**config.mk**
```make
export PLATFORM = asap7
export DESIGN_NAME = floor_counter_scheduler
export DESIGN_NICKNAME = d
export VERILOG_FILES = /design/src/rtl/floor_counter_scheduler_pkg.sv /design/src/rtl/floor_counter_scheduler_request_reg.sv /design/src/rtl/floor_counter_scheduler.sv
export SDC_FILE = /design/constraint.sdc
export NUM_CORES = 1
export LEC_CHECK = 0
export BUFFER_PORTS_ARGS = -buffer_cell BUFx2_ASAP7_75t_R
export CAP_MARGIN = 20
export CORE_ASPECT_RATIO = 0.8
export CORE_UTILIZATION = 27
export CORNER = BC
export CTS_BUF_LIST = BUFx8_ASAP7_75t_R
export DETAILED_ROUTE_END_ITERATION = 12
export GPL_TIMING_DRIVEN = 1
export SLEW_MARGIN = 30
export SYNTH_ARGS = -nofsm -noshare
export SYNTH_HDL_FRONTEND = slang
export SYNTH_SLANG_ARGS = --single-unit
```
**constraint.sdc**
```tcl
# times in ps, capacitances in fF
create_clock -name clk -period 630 [get_ports clk]
set_input_delay 94.5 -clock clk [delete_from_list [all_inputs] [get_ports clk]]
set_output_delay 94.5 -clock clk [all_outputs]
set_load 1 [all_outputs]
```
**src/rtl/floor_counter_scheduler_pkg.sv**
```systemverilog
// Shared constants for the elevator floor-counter scheduler and the counter it drives.
package floor_counter_scheduler_pkg;

  localparam int unsigned FLOOR_W = 4;

  localparam logic [1:0] MODO_UP   = 2'b00;
  localparam logic [1:0] MODO_DOWN = 2'b01;
  localparam logic [1:0] MODO_LOAD = 2'b11;

  typedef enum logic [2:0] {
    S_INIT,
    S_IDLE,
    S_MOVE,
    S_STEP,
    S_ARRIVE,
    S_DOOR
  } state_t;

endpackage

```
**src/rtl/floor_counter_scheduler_request_reg.sv**
```systemverilog
// Latched floor calls plus the above/below/here summary relative to the current floor.
module floor_request_reg
  import floor_counter_scheduler_pkg::*;
#(
  parameter int unsigned N_FLOORS = 8
) (
  input  logic                clk,
  input  logic                rst,
  input  logic [N_FLOORS-1:0] req_i,
  input  logic                clr_en_i,
  input  logic                look_req_i,
  input  logic [FLOOR_W-1:0]  floor_i,
  output logic [N_FLOORS-1:0] pending_o,
  output logic                above_o,
  output logic                below_o,
  output logic                here_o
);

  logic [N_FLOORS-1:0] pending_q;
  logic [N_FLOORS-1:0] pending_d;
  logic [N_FLOORS-1:0] clr_mask;
  logic [N_FLOORS-1:0] view;

  // look_req_i folds this cycle's calls into the decision without waiting for the latch.
  always_comb begin
    clr_mask = '0;
    view     = pending_q | (look_req_i ? req_i : '0);
    above_o  = 1'b0;
    below_o  = 1'b0;
    here_o   = 1'b0;
    for (int unsigned i = 0; i < N_FLOORS; i++) begin
      if (i == 32'(floor_i)) begin
        clr_mask[i] = clr_en_i;
        here_o      = view[i];
      end
      if (view[i]) begin
        if (i > 32'(floor_i)) above_o = 1'b1;
        if (i < 32'(floor_i)) below_o = 1'b1;
      end
    end
    pending_d = (pending_q | req_i) & ~clr_mask;
  end

  always_ff @(posedge clk or posedge rst) begin
    if (rst) pending_q <= '0;
    else     pending_q <= pending_d;
  end

  assign pending_o = pending_q;

endmodule

```
**src/rtl/floor_counter_scheduler.sv**
```systemverilog
// SCAN-policy sequencer for the 4-bit floor counter: steps one floor per command, holds the door on arrival.
module floor_counter_scheduler
  import floor_counter_scheduler_pkg::*;
#(
  parameter int unsigned N_FLOORS    = 8,
  parameter int unsigned STEP_CYCLES = 4,
  parameter int unsigned DOOR_CYCLES = 6
) (
  input  logic                clk,
  input  logic                rst,
  input  logic [N_FLOORS-1:0] req,
  input  logic [FLOOR_W-1:0]  cnt_q,
  output logic                cnt_enb,
  output logic [1:0]          cnt_modo,
  output logic [FLOOR_W-1:0]  cnt_data,
  output logic                door_open,
  output logic                busy,
  output logic                dir_up,
  output logic [N_FLOORS-1:0] pending
);

  localparam int unsigned TMAX = (STEP_CYCLES > DOOR_CYCLES) ? STEP_CYCLES : DOOR_CYCLES;
  localparam int unsigned TW   = (TMAX > 1) ? $clog2(TMAX) : 1;
  localparam logic [TW-1:0] STEP_LOAD = TW'(STEP_CYCLES - 1);
  localparam logic [TW-1:0] DOOR_LOAD = TW'(DOOR_CYCLES - 1);

  state_t              state_q;
  logic [TW-1:0]       timer_q;
  logic                dir_up_q;
  logic                cnt_enb_q;
  logic [1:0]          cnt_modo_q;
  logic [FLOOR_W-1:0]  cnt_data_q;
  logic                door_q;
  logic                busy_q;

  logic above, below, here, floor_valid, req_here;

  floor_request_reg #(
    .N_FLOORS (N_FLOORS)
  ) u_req (
    .clk        (clk),
    .rst        (rst),
    .req_i      (req),
    .clr_en_i   (state_q == S_DOOR),
    .look_req_i (state_q == S_ARRIVE),
    .floor_i    (cnt_q),
    .pending_o  (pending),
    .above_o    (above),
    .below_o    (below),
    .here_o     (here)
  );

  always_comb begin
    floor_valid = (32'(cnt_q) < N_FLOORS);
    req_here    = 1'b0;
    for (int unsigned i = 0; i < N_FLOORS; i++) begin
      if (i == 32'(cnt_q)) req_here = req[i];
    end
  end

  // Outputs are registered on the transition into a state, so a command pulse
  // coincides exactly with the INIT/STEP cycle it belongs to; INIT after reset
  // spends one cycle raising the load pulse before it is seen.
  always_ff @(posedge clk or posedge rst) begin
    if (rst) begin
      state_q    <= S_INIT;
      timer_q    <= '0;
      dir_up_q   <= 1'b1;
      cnt_enb_q  <= 1'b0;
      cnt_modo_q <= MODO_LOAD;
      cnt_data_q <= '0;
      door_q     <= 1'b0;
      busy_q     <= 1'b1;
    end else begin
      cnt_enb_q <= 1'b0;
      case (state_q)
        S_INIT: begin
          if (!cnt_enb_q) begin
            cnt_enb_q  <= 1'b1;
            cnt_modo_q <= MODO_LOAD;
            cnt_data_q <= '0;
          end else begin
            state_q <= S_IDLE;
            busy_q  <= 1'b0;
          end
        end
        S_IDLE: begin
          if (!floor_valid) begin
            state_q    <= S_INIT;
            busy_q     <= 1'b1;
            cnt_enb_q  <= 1'b1;
            cnt_modo_q <= MODO_LOAD;
            cnt_data_q <= '0;
          end else if (here) begin
            state_q <= S_DOOR;
            busy_q  <= 1'b1;
            door_q  <= 1'b1;
            timer_q <= DOOR_LOAD;
          end else if (above || below) begin
            if (!(above && below)) dir_up_q <= above;
            state_q <= S_MOVE;
            busy_q  <= 1'b1;
            timer_q <= STEP_LOAD;
          end
        end
        S_MOVE: begin
          if (timer_q == '0) begin
            state_q    <= S_STEP;
            cnt_enb_q  <= 1'b1;
            cnt_modo_q <= dir_up_q ? MODO_UP : MODO_DOWN;
          end else begin
            timer_q <= timer_q - TW'(1);
          end
        end
        S_STEP: state_q <= S_ARRIVE;
        S_ARRIVE: begin
          if (here) begin
            state_q <= S_DOOR;
            door_q  <= 1'b1;
            timer_q <= DOOR_LOAD;
          end else if (dir_up_q ? above : below) begin
            state_q <= S_MOVE;
            timer_q <= STEP_LOAD;
          end else if (dir_up_q ? below : above) begin
            dir_up_q <= ~dir_up_q;
            state_q  <= S_MOVE;
            timer_q  <= STEP_LOAD;
          end else begin
            state_q <= S_IDLE;
            busy_q  <= 1'b0;
          end
        end
        S_DOOR: begin
          if (req_here) begin
            timer_q <= DOOR_LOAD;
          end else if (timer_q == '0) begin
            state_q <= S_IDLE;
            door_q  <= 1'b0;
            busy_q  <= 1'b0;
          end else begin
            timer_q <= timer_q - TW'(1);
          end
        end
        default: state_q <= S_INIT;
      endcase
    end
  end

  assign cnt_enb   = cnt_enb_q;
  assign cnt_modo  = cnt_modo_q;
  assign cnt_data  = cnt_data_q;
  assign door_open = door_q;
  assign busy      = busy_q;
  assign dir_up    = dir_up_q;

endmodule

```
; After elaboration in Yosys (flattened, before gate mapping)
; Cells that the tools add are included.
[op_classes]
n_addsub = 1
n_lt_le_gt_ge = 16
n_eq_ne = 29
mux = 110
n_bitwise = 5
n_reduce_logical = 18
[op_table]
columns = op, n
row1 = 1-bit 2-to-1 mux, 78
row2 = 3-bit 2-to-1 mux, 16
row3 = "2-bit inequality test, second input constant", 14
row4 = 3-bit case mux with 6 select lines, 1
row5 = "3-bit by 4-bit == test with 1-bit output, first input constant", 4
row6 = "3-bit by 4-bit > comparator with 1-bit output, first input constant", 4
row7 = "3-bit by 4-bit < comparator with 1-bit output, first input constant", 4
row8 = 8-bit OR, 2
row9 = 8-bit AND reduction, 2
row10 = 3-bit case mux with 4 select lines, 1
row11 = 4-bit AND reduction, 3
row12 = 2-bit 2-to-1 mux, 5
row13 = 8-bit AND, 1
row14 = "2-bit by 4-bit == test with 1-bit output, first input constant", 2
row15 = "2-bit by 4-bit > comparator with 1-bit output, first input constant", 2
row16 = "1-bit by 4-bit < comparator with 1-bit output, first input constant", 2
row17 = "2-bit by 4-bit < comparator with 1-bit output, first input constant", 2
row18 = 4-bit 2-to-1 mux, 2
row19 = 8-bit 2-to-1 mux, 1
row20 = "4-bit inequality test, second input constant", 2
row21 = 8-bit NOT, 1
row22 = 4-bit case mux with 2 select lines, 1
row23 = 4-bit nonzero test, 2
row24 = "3-bit by 2-bit == test with 1-bit output, second input constant", 2
row25 = other kinds (20), 25
[totals]
register_bits = 24
input_bits = 14
out_inout_bits = 18
elab_cells = 188

; Logic depth before layout (Yosys ltp)
; Gate-level depths: netlist of run 1.
[logic_depth]
ltp_word = 24
mapped_depth = 11
depth_no_buf = 8

; Modules after synthesis
; Synthesis of run 1 repeated with hierarchy kept, for this count alone.
[hier_totals]
hier_cells = 241
area_unflattened_um2 = 28.825
[modules_own_cells]
columns = module, instances, cells_each, area_per_inst_um2, seq_area_each_um2
row1 = floor_counter_scheduler, 1, 134, 16.111, 4.549
row2 = floor_request_reg, 1, 107, 12.714, 3.033

; Worst setup path before layout of run 1
; OpenSTA, ideal clock, no wires.
[synth_timing]
path_kind = input -> register
startpoint = in cnt_q[3]
endpoint = reg timer_q[1]
setup_ps = 14.6
arrival_time_ps = 269.3
t_required_ps = 615.4
setup_slack_ps = 346.0
cell_stages = 9
path_buffers = 2
path_cell_list = BUFx4f OR4x1 OA22x2 OA211x2 AND2x4 AO32x1 BUFx6f NAND2x1 OA21x2
[synth_between]
elab_chain_cells = 21
elab_cells_between_ends = 83
classes_between = order compare: 16 / eq/ne: 10 / mux: 54 / reduce/logical: 3
[synth_lines]
columns = element, line_no
row1 = from (decl), floor_counter_scheduler.sv:12  ; input logic [FLOOR_W-1:0] cnt_q,
row2 = 1-bit by 4-bit < comparator with 1-bit output, floor_counter_scheduler_request_reg.sv:38  ; if (i < 32'(floor_i)) below_o = 1'b1;
row3 = 1-bit 2-to-1 mux, floor_counter_scheduler_request_reg.sv:38
row4 = 1-bit 2-to-1 mux, floor_counter_scheduler_request_reg.sv:36  ; if (view[i]) begin
row5 = 1-bit 2-to-1 mux, floor_counter_scheduler_request_reg.sv:38
row6 = 1-bit 2-to-1 mux, floor_counter_scheduler_request_reg.sv:36
row7 = 1-bit 2-to-1 mux, floor_counter_scheduler_request_reg.sv:38
row8 = 1-bit 2-to-1 mux, floor_counter_scheduler_request_reg.sv:36
row9 = 1-bit 2-to-1 mux, floor_counter_scheduler_request_reg.sv:38
row10 = [5 not listed], --
row11 = 1-bit 2-to-1 mux, floor_counter_scheduler_request_reg.sv:38
row12 = 1-bit 2-to-1 mux, floor_counter_scheduler_request_reg.sv:36
row13 = 1-bit 2-to-1 mux, floor_counter_scheduler_request_reg.sv:38
row14 = 1-bit 2-to-1 mux, floor_counter_scheduler_request_reg.sv:36
row15 = 1-bit 2-to-1 mux, floor_counter_scheduler.sv:121  ; end else if (dir_up_q ? above : below) begin
row16 = 3-bit 2-to-1 mux, floor_counter_scheduler.sv:121
row17 = 3-bit 2-to-1 mux, floor_counter_scheduler.sv:117  ; if (here) begin
row18 = 3-bit case mux with 4 select lines, floor_counter_scheduler.sv:76  ; case (state_q)
row19 = to (signal assigned), floor_counter_scheduler.sv:112  ; timer_q <= timer_q - TW'(1);
row20 = to (signal assigned), floor_counter_scheduler.sv:141  ; timer_q <= timer_q - TW'(1);
row21 = to (decl), floor_counter_scheduler.sv:28  ; logic [TW-1:0] timer_q;
; Parallel ways exist; a longest one is shown, timed or not. The select of a mux whose other input is x is not followed.
; A chain may end at the register's enable or synchronous reset.

; Worst setup path in the final report of run 1
[layout_timing]
startpoint = in cnt_q[3]
endpoint = reg state_q[1]
[layout_between]
elab_chain_cells = 22
elab_cells_between_ends = 82
classes_between = order compare: 16 / eq/ne: 9 / mux: 54 / reduce/logical: 3
[layout_lines]
columns = element, line_no
row1 = 1-bit by 4-bit < comparator with 1-bit output, floor_counter_scheduler_request_reg.sv:38
row2 = 1-bit 2-to-1 mux, floor_counter_scheduler_request_reg.sv:38
row3 = 1-bit 2-to-1 mux, floor_counter_scheduler_request_reg.sv:36
row4 = 1-bit 2-to-1 mux, floor_counter_scheduler_request_reg.sv:38
row5 = 1-bit 2-to-1 mux, floor_counter_scheduler_request_reg.sv:36
row6 = 1-bit 2-to-1 mux, floor_counter_scheduler_request_reg.sv:38
row7 = 1-bit 2-to-1 mux, floor_counter_scheduler_request_reg.sv:36
row8 = 1-bit 2-to-1 mux, floor_counter_scheduler_request_reg.sv:38
row9 = [6 not listed], --
row10 = 1-bit 2-to-1 mux, floor_counter_scheduler_request_reg.sv:36
row11 = 1-bit 2-to-1 mux, floor_counter_scheduler_request_reg.sv:38
row12 = 1-bit 2-to-1 mux, floor_counter_scheduler_request_reg.sv:36
row13 = 1-bit 2-to-1 mux, floor_counter_scheduler.sv:124  ; end else if (dir_up_q ? below : above) begin
row14 = 2-bit 2-to-1 mux, floor_counter_scheduler.sv:124
row15 = 2-bit 2-to-1 mux, floor_counter_scheduler.sv:121
row16 = 3-bit 2-to-1 mux, floor_counter_scheduler.sv:117
row17 = 3-bit case mux with 6 select lines, floor_counter_scheduler.sv:76
row18 = to (signal assigned), floor_counter_scheduler.sv:118  ; state_q <= S_DOOR;
row19 = to (signal assigned), floor_counter_scheduler.sv:122  ; state_q <= S_MOVE;
row20 = to (signal assigned), floor_counter_scheduler.sv:126  ; state_q <= S_MOVE;
row21 = to (decl), floor_counter_scheduler.sv:27  ; state_t state_q;
; Parallel ways exist; a longest one is shown, timed or not.

==> reports/summary.txt, run 1 <==
crit path DAT: 314 ps
Setup crit start kind: input pin
sequential-to-total area share from yosys stat: 28.29%
final-report setup violation count: 0
Initial Utilization: 28.02%
crit path capture type: flop
maxcap violations: 0
synthesized flop and latch total: 20
DRT Wirelength: 613 um
library cells used by synthesis: 40
Setup Skew: 1.562 ps
Via Count: 2155
IO Port Bufs: 27
static leakage: 17.33 nW
worst setup path endpoint: state_q[1]
worst r2r src: state_q[0]
global-route wire length before repair: 970 um
fin crit share: 46.52%
Rows: 32
Final Non-Filler Cells: 316
CP Max Fanout: 14
First-pass DRT Iterations: 3
Critical Path Source: cnt_q[3]
CTS Hold Bufs: 0
share of cells above drive strength 1: 34.13%
status: complete, no violations
average size of a mapped cell: 0.1246 um2
placed cell count: 312
area leader, netlist: DFFASRHQNx1
overall power: 0.2975 mW
chip width: 13.14 um
Place WS: 302.7 ps
Yosys top cell area share: 28.29%
Peak Freq: 3412 MHz
CTS tree: done
setup ws final: 336.9 ps
final slew viol count: 0
Core Region: 95.64 um2
Syn Inst Count: 215
overall die height: 10.91 um
commonest non-fill, non-tap cell in the layout: INVx1
ANT nets after route: 0
setup TNS: 0 ps
clock root buffer: BUFx8
most used flip-flop cell after synthesis: DFFASRHQNx1
VDD IR max: 2.841 mV
Post-synth ARST share: 100.0%
synth top area cells: DFFASRHQNx1, NAND2x1, OA31x2
clk buf depth: 2
worst hold slack: 41.19 ps
GRT Residual Overflow: 0
GPL Wtd Cong: 0.5531
DR iter-0 viols: 63
vias per cell: 6.820
HP Class: flop to flop
pin count of the biggest net entering global routing: 21
Cell Area, Synth: 26.80 um2
Clock transition at path regs: 13 ps
WS Path Type: input pin to flop
detailed placement HPWL: 478.2 um
die area: 143.3 um2
total track usage: 5.175%
cts repair resizes: 0
Final min period: 293.1 ps
drt drc: 0
vias in the first global route: 1877
commonest non-fill, non-tap cells in the layout: INVx1, BUFx2, NAND2x1, DFFASRHQNx1, TIEHIx1
Layout area overhead: 13.55%
Slew HR: 56.43%
Filler cells: 480
CTS Sinks: 20
Num CTS Buffers: 3
final hold vios: 0
Tightest Pin Transition: 139.4 ps
FF-to-FF setup slack: 341 ps
n_diodes: 0
nets@finish: 267
worst-skew pair later-pin latency: 35 ps
wire length per cell: 1.940 um
Post-CTS Setup Bufs: 0
Worst EP required: 651 ps
RSZ-0062 raised after global routing: no
Register-to-Register Path Depth: 8
Synth warnings: 1
power density cells: 9777 nW/um2
RR Endpoint: state_q[0]
H-tree Lvls: 1
Boundary Pins: 32
worst min path at each step:
stage	cells after the start	to	slack, ps	start
6_report	1	cnt_modo[0]	41	cnt_modo[0]
5_1_grt	1	cnt_modo[0]	43	cnt_modo[0]
4_1_cts	1	cnt_modo[0]	41	cnt_modo[0]
3_5_place_dp	1	cnt_modo[0]	41	cnt_modo[0]
3_3_place_gp	1	cnt_modo[0]	41	cnt_modo[0]
2_1_floorplan	1	cnt_modo[0]	39	cnt_modo[0]
registers in the layout, summed over array words and instances (netlist names):
signal           cells
busy                 1
cnt_enb              1
cnt_modo             2
dir_up               1
door_open            1
state_q              3
timer_q              3
u_req.pending_o      8
through the flow:
step	area, um2	util (%)
after floorplan	27.76	-
after global placement	29.83	31.19
after detailed placement	29.83	31.19
after CTS	30.43	31.81
after global routing	30.43	31.81
final	30.43	31.81
power breakdown:
group          leakage [nW]  total (mW)  internal [mW]  switching (mW)
Sequential             2.45      0.0905         0.0639          0.0266
Clock                 0.506      0.0399         0.0225          0.0174
Combinational          14.4       0.167         0.0781          0.0891
routing by layer:
layer | track usage (%) | part of all wire [%] | routed length [um] | up-vias
M7 | 0 | 0 | 0 | -
M6 | 0 | 0 | 0 | 0
M5 | 1.225 | 2.4 | 15 | 0
M4 | 1.909 | 13 | 80 | 20
M3 | 8.375 | 41 | 252 | 174
M2 | 13.90 | 43 | 264 | 1166
M1 | - | - | - | 795
cells in the mapped netlist (3+ instances only):
cell type and count:
INVx1 35, NAND2x1 23, DFFASRHQNx1 20, OA21x2 14, AO21x1 13, AND3x1 10, AND2x2 8, OA31x2 8
OR3x1 8, OAI22x1 7, OR4x1 6, BUFx2 5, BUFx4f 5, BUFx6f 5, OR2x2 5, AOI21x1 4
OA22x2 4, AO32x1 3, NOR2x1 3, OA222x2 3
final cells by class:
cell class | count | area (um2) | share of cell area, %
flip-flops and latches | 20 | 7.582 | 24.92
well taps | 64 | 1.866 | 6.133
tie cells | 24 | 1.050 | 3.450
repair buffers | 27 | 1.968 | 6.469
multi-input cells | 140 | 15.66 | 51.46
clock inverters | 1 | 0.07290 | 0.2396
inverters | 37 | 1.706 | 5.606
clock buffers | 3 | 0.5249 | 1.725
critical path, cell delays in order:
cell and delay, ps:
BUFx2 26, INVx1 32, AND3x1 26, AO32x1 23
OR4x1 31, OA21x2 22, OR2x2 19, AO21x1 23
AOI21x1 12
cell families (layout without fill, tap and decap cells):
kind of cell / count (synthesis) / in the layout / share of synthesized area, %
buffers and inverters: 53 / 68 / 12.95
and+or+nand+nor: 74 / 74 / 25.90
AOI/OAI and AO/OA: 66 / 66 / 32.54
DFF: 20 / 20 / 28.29
other: 2 / 24 / 0.3264
No activity file was read; power rests on OpenSTA's default activity.
==> inputs of run 2 (changes only) <==
--- a/config.mk
+++ b/config.mk
@@ -5,6 +5,7 @@
 export SDC_FILE = /design/constraint.sdc
 export NUM_CORES = 1
 export LEC_CHECK = 0
+export ABC_AREA = 1
 export BUFFER_PORTS_ARGS = -buffer_cell BUFx2_ASAP7_75t_R
 export CAP_MARGIN = 20
 export CORE_ASPECT_RATIO = 0.8
==> constraint.sdc (replaced) <==
# times in ps, capacitances in fF
create_clock -name clk -period 290 [get_ports clk]
set_input_delay 43.5 -clock clk [delete_from_list [all_inputs] [get_ports clk]]
set_output_delay 43.5 -clock clk [all_outputs]
set_load 1 [all_outputs]
==> run 2 against run 1 <==
Against the previous run: wire length up 26%; sequential power rose by 87%; synthesized area increased by 29%; global-route usage rose by 0.21 points; final cell count is 33% higher; first-iteration DRC count down 56%; sequential cell count stayed put; power grew to 2.7 times the previous value; sequential share of layout area shrank 5.8 points; non-clock buffer count up 5; setup slack lost 320 ps; via count increased by 22%; critical path type is now flop to flop.
==> reports/summary.txt, run 2 <==
status: complete, no violations
fin crit share: 95.37%
RR Endpoint: timer_q[2]
clock root buffer: BUFx8
Endpoint, Worst Hold: u_req.pending_o[2]
setup TNS: 0 ps
Worst EP required: 312 ps
Crit path largest cell delay: 49 ps
Syn Inst Count: 299
commonest non-fill, non-tap cell in the layout: INVx1
IO Port Bufs: 27
final slew viol count: 0
Final min period: 276.6 ps
final hold vios: 0
CTS Hold Bufs: 0
n_diodes: 0
area leader, netlist: DFFASRHQNx1
Initial Utilization: 27.51%
GPL Wtd Cong: 0.5964
Via Count: 2620
Boundary Pins: 32
maxcap violations: 0
CTS Sinks: 20
vias per cell: 6.253
Post-CTS Setup Bufs: 0
worst r2r src: state_q[1]
global-route wire length before repair: 1218 um
H-tree Lvls: 1
synthesized flop and latch total: 20
Peak Freq: 3616 MHz
vias in the first global route: 2376
Clock transition at path regs: 14 ps
top post-synthesis cells by count: INVx1, NAND2x1, NOR2x1
Yosys top cell area share: 21.92%
GRT Residual Overflow: 0
Rows: 37
placed cell count: 415
commonest non-fill, non-tap cells in the layout: INVx1, NAND2x1, NOR2x1, OAI21x1, BUFx2
drt drc: 0
Tightest Pin Transition: 133.6 ps
max reg flops: 8
FF-to-FF setup slack: 13 ps
overall die height: 12.12 um
Num CTS Buffers: 3
cell area after layout: 39.60 um2
Final Non-Filler Cells: 419
worst hold slack: 26.61 ps
sequential-to-total area share from yosys stat: 21.92%
Hold Path Depth: 3
Cell Area, Synth: 34.58 um2
Filler cells: 637
power density cells: 20470 nW/um2
average size of a mapped cell: 0.1157 um2
share of cells above drive strength 1: 20.58%
final-report setup violation count: 0
total track usage: 5.384%
worst-skew pair later-pin latency: 35 ps
synth top area cells: DFFASRHQNx1, OAI21x1, NAND2x1
Setup crit start kind: flop
pin count of the biggest net entering global routing: 21
ANT nets after route: 0
library cells used by synthesis: 27
detailed placement HPWL: 661.5 um
Synth warnings: 1
setup ws final: 13.43 ps
nets@finish: 360
HP Class: input pin to flop
cts repair resizes: 0
crit path DAT: 298 ps
Post-synth ARST share: 100.0%
Core Region: 125.7 um2
CTS tree: done
VDD IR max: 5.254 mV
Layout area overhead: 14.50%
Place WS: 11.01 ps
clk buf depth: 2
Worst path most repeated cell: NAND2x2
Setup Skew: 1.699 ps
crit path capture type: flop
worst-path cell with the longest stage delay: DFFASRHQNx1
die area: 177.6 um2
DRT Wirelength: 773 um
chip width: 14.65 um
Cell Chain, Critical Path: NAND2x2 -> NOR2x2 -> AOI21x1 -> NOR2x1 -> AO21x1 -> OAI21x1 -> NAND2x2 -> NOR2x2 -> AO21x1 -> NAND2x2 -> OAI21x1
RSZ-0062 raised after global routing: no
WS Path Type: flop to flop
Post-DP Area: 39.00 um2
First-pass DRT Iterations: 4
Hold Path Origin: req[2]
overall power: 0.8108 mW
static leakage: 22.43 nW
final core occ: 31.50%
most used flip-flop cell after synthesis: DFFASRHQNx1
wire length per cell: 1.845 um
DR iter-0 viols: 28
Slew HR: 58.26%
cell with the most instances after synthesis: INVx1
Register-to-Register Path Depth: 11
CP Max Fanout: 11
==> run 2: cell count changes in the layout (fill, tap and decap cells not counted), sizes merged, moves of 8 or more <==
cell	change
NOR2	+36
OAI21	+28
INV	+21
NAND2	+19
AOI21	+17
NAND3	+15
OR3	-9
NOR3	+8
OA31	-8
==> run 2: how the worst max path moves through the flow <==
stage               startpoint         end
floorplan           state_q[0]        busy
global placement      cnt_q[3]  timer_q[0]
detailed placement    cnt_q[3]  timer_q[0]
CTS                 state_q[1]  timer_q[2]
global route        state_q[1]  timer_q[2]
finish              state_q[1]  timer_q[2]
==> run 2: routing by layer <==
metal	share of wire, %	global-route usage (%)	vias up	wire [um]
M7	0	0	-	0
M6	0	0	0	0
M5	2.1	0.9289	0	16
M4	10	1.774	22	81
M3	41	8.894	140	320
M2	46	14.94	1430	355
M1	-	-	1028	-
==> run 2: cell families (layout without fill, tap and decap cells) <==
group / Yosys count / count (layout) / synth area share [%]
buf+inv: 70 / 94 / 10.79
compound gates: 79 / 79 / 26.81
other cells: 2 / 24 / 0.2530
simple gates: 128 / 128 / 40.22
flops: 20 / 20 / 21.92
==> run 2: cell type report <==
cell class                      count  area (um2)  area share, %
Clock inverter                      1     0.07290         0.1841
Timing Repair Buffer               32       2.464          6.222
Tap cell                           74       2.158          5.449
Sequential cell                    20       7.582          19.15
Tie cell                           24       1.050          2.651
Inverter                           58       2.566          6.480
Clock buffer                        3      0.5249          1.325
Multi-Input combinational cell    207       23.18          58.54
==> run 2: report_power, final <==
group	total [mW]	switching (mW)	internal, mW
combinational	0.553	0.354	0.199
clock	0.0889	0.0400	0.0488
sequential	0.169	0.0280	0.141
==> run 2: worst max-delay path, delay by kind of cell, from the launching register on <==
| family | cells | cell delay [ps] |
|---|---|---|
| flops | 1 | 49 |
| simple gates | 6 | 109 |
| compound gates | 5 | 100 |
==> inputs of run 3 (changes only) <==
--- a/config.mk
+++ b/config.mk
@@ -9,11 +9,13 @@
 export BUFFER_PORTS_ARGS = -buffer_cell BUFx2_ASAP7_75t_R
 export CAP_MARGIN = 20
 export CORE_ASPECT_RATIO = 0.8
-export CORE_UTILIZATION = 27
+export CORE_UTILIZATION = 61
 export CORNER = BC
 export CTS_BUF_LIST = BUFx8_ASAP7_75t_R
 export DETAILED_ROUTE_END_ITERATION = 12
 export GPL_TIMING_DRIVEN = 1
+export PLACE_DENSITY = 0.84
+export RECOVER_POWER = 100
 export SLEW_MARGIN = 30
 export SYNTH_ARGS = -nofsm -noshare
 export SYNTH_HDL_FRONTEND = slang
==> run 3 against run 2 <==
Against the previous run: die area down 49%; core utilization grew 40 points; first-iteration DRC count is the same; hold slack got worse by 0.26 ps; critical endpoint unchanged; global-route usage is 4.5 points higher; highest routed layer unchanged; via count is 2.7% higher; power rose by 1.1%.
==> reports/summary.txt, run 3 (same netlist as run 2, synthesis figures left out) <==
VDD IR max: 5.882 mV
share of cells above drive strength 1: 20.75%
Filler cells: 286
pin count of the biggest net entering global routing: 21
overall power: 0.8196 mW
ANT nets after route: 0
sw frac: 50.84%
drt drc: 0
Final min period: 272.7 ps
die area: 90.99 um2
FF+latch area: 7.582 um2
Post-CTS Setup Bufs: 0
global-route wire length before repair: 1147 um
WS Path Type: flop to flop
n_diodes: 0
First-pass DRT Iterations: 2
final slew viol count: 0
Boundary Pins: 32
Setup Skew: 1.865 ps
Clk pwr share: 11.9%
RSZ-0062 raised after global routing: no
wire length per cell: 1.810 um
commonest non-fill, non-tap cell in the layout: INVx1
CTS Sinks: 20
Power Internal: 0.4029 mW
worst hold slack: 26.35 ps
GRT Residual Overflow: 0
cell area after layout: 39.02 um2
HP Class: input pin to flop
max reg flops: 8
CTS tree: done
Post-DP Area: 38.36 um2
maxcap violations: 0
setup TNS: 0 ps
vias per cell: 6.810
CTS Hold Bufs: 0
Initial Utilization: 63.76%
overall die height: 8.734 um
Layout area overhead: 12.82%
crit path capture type: flop
static leakage: 22.56 nW
IO Port Bufs: 27
cts repair resizes: 0
detailed placement HPWL: 607.7 um
final-report setup violation count: 0
Via Count: 2690
Clock transition at path regs: 13 ps
fin crit share: 94.05%
nets@finish: 362
Setup crit start kind: flop
clk buf depth: 2
Worst EP required: 311 ps
crit path DAT: 294 ps
worst-skew pair later-pin latency: 35 ps
Core Region: 54.24 um2
H-tree Lvls: 1
Final Non-Filler Cells: 395
chip width: 10.42 um
Peak Freq: 3667 MHz
DRT Wirelength: 715 um
power density cells: 21010 nW/um2
Rows: 24
sequential power share: 20.6%
CP Max Fanout: 11
placed cell count: 391
final hold vios: 0
commonest non-fill, non-tap cells in the layout: INVx1, NAND2x1, NOR2x1, OAI21x1, BUFx2
Slew HR: 56.99%
clock root buffer: BUFx8
vias in the first global route: 2404
GPL Wtd Cong: 0.5841
area occupied by multi-input gates: 23.18 um2
DR iter-0 viols: 28
status: complete, no violations
total track usage: 9.877%
Tightest Pin Transition: 137.6 ps
Num CTS Buffers: 3
sw power: 0.4166 mW
logic gate share of total power: 67.6%
-- run 3: changes by cell type in the layout (fill, tap and decap cells not counted), sizes merged --
cell	delta
BUF	+3
INV	-1
-- run 3: area by class of cell --
type / instances / share of cell area, %
Clock buffer: 4 / 1.794
Inverter: 58 / 6.540
Multi-Input combinational cell: 207 / 59.42
Sequential cell: 20 / 19.43
Tap cell: 48 / 3.587
Tie cell: 24 / 2.691
Timing Repair Buffer: 34 / 6.540
-- run 3: final timing paths --
check / slack (ps) / to / cells past startpoint / startpoint
max: 17 / timer_q[2] / 11 / state_q[1]
min: 26 / u_req.pending_o[7] / 2 / req[7]
max reg2reg: 17 / timer_q[2] / 11 / state_q[1]
min reg2reg: 40 / cnt_modo[0] / 1 / cnt_modo[0]
max in group asynchronous: 196 / dir_up / 2 / rst
min in group asynchronous: 43 / u_req.pending_o[4] / 2 / rst
-- run 3: critical path, cell delays in order (launching register included) --
cell         delay, ps
DFFASRHQNx1         49
NAND2x2             25
NOR2x2              32
AOI21x1             25
NOR2x1              10
AO21x1              18
OAI21x1             16
NAND2x2             17
NOR2x2              11
AO21x1              34
NAND2x2             10
OAI21x1              7
-- run 3: power groups by stage --
stage	sequential (mW)	clock, mW	combinational [mW]
6_report	0.169	0.0972	0.554
5_1_grt	0.170	0.101	0.577
4_1_cts	0.169	0.0981	0.555
3_5_place_dp	0.171	0	0.554
3_3_place_gp	0.170	0	0.549
2_1_floorplan	0.172	0	0.499
-- run 3: metrics by stage --
stage	worst slack, ps	util [%]
global route	9.480	71.94
CTS	20.03	72.02
global placement	16.76	70.73
finish	17.26	71.94
floorplan	31.16	-
detailed placement	12.84	70.73
-- run 3: layer usage --
layer / GRT usage, % / routed length [um] / up-vias
M7: 0 / 0 / -
M1: - / - / 1032
M6: 0 / 0 / 0
M5: 1.724 / 18 / 0
M4: 3.212 / 125 / 24
M2: 26.48 / 272 / 1391
M3: 16.82 / 299 / 243
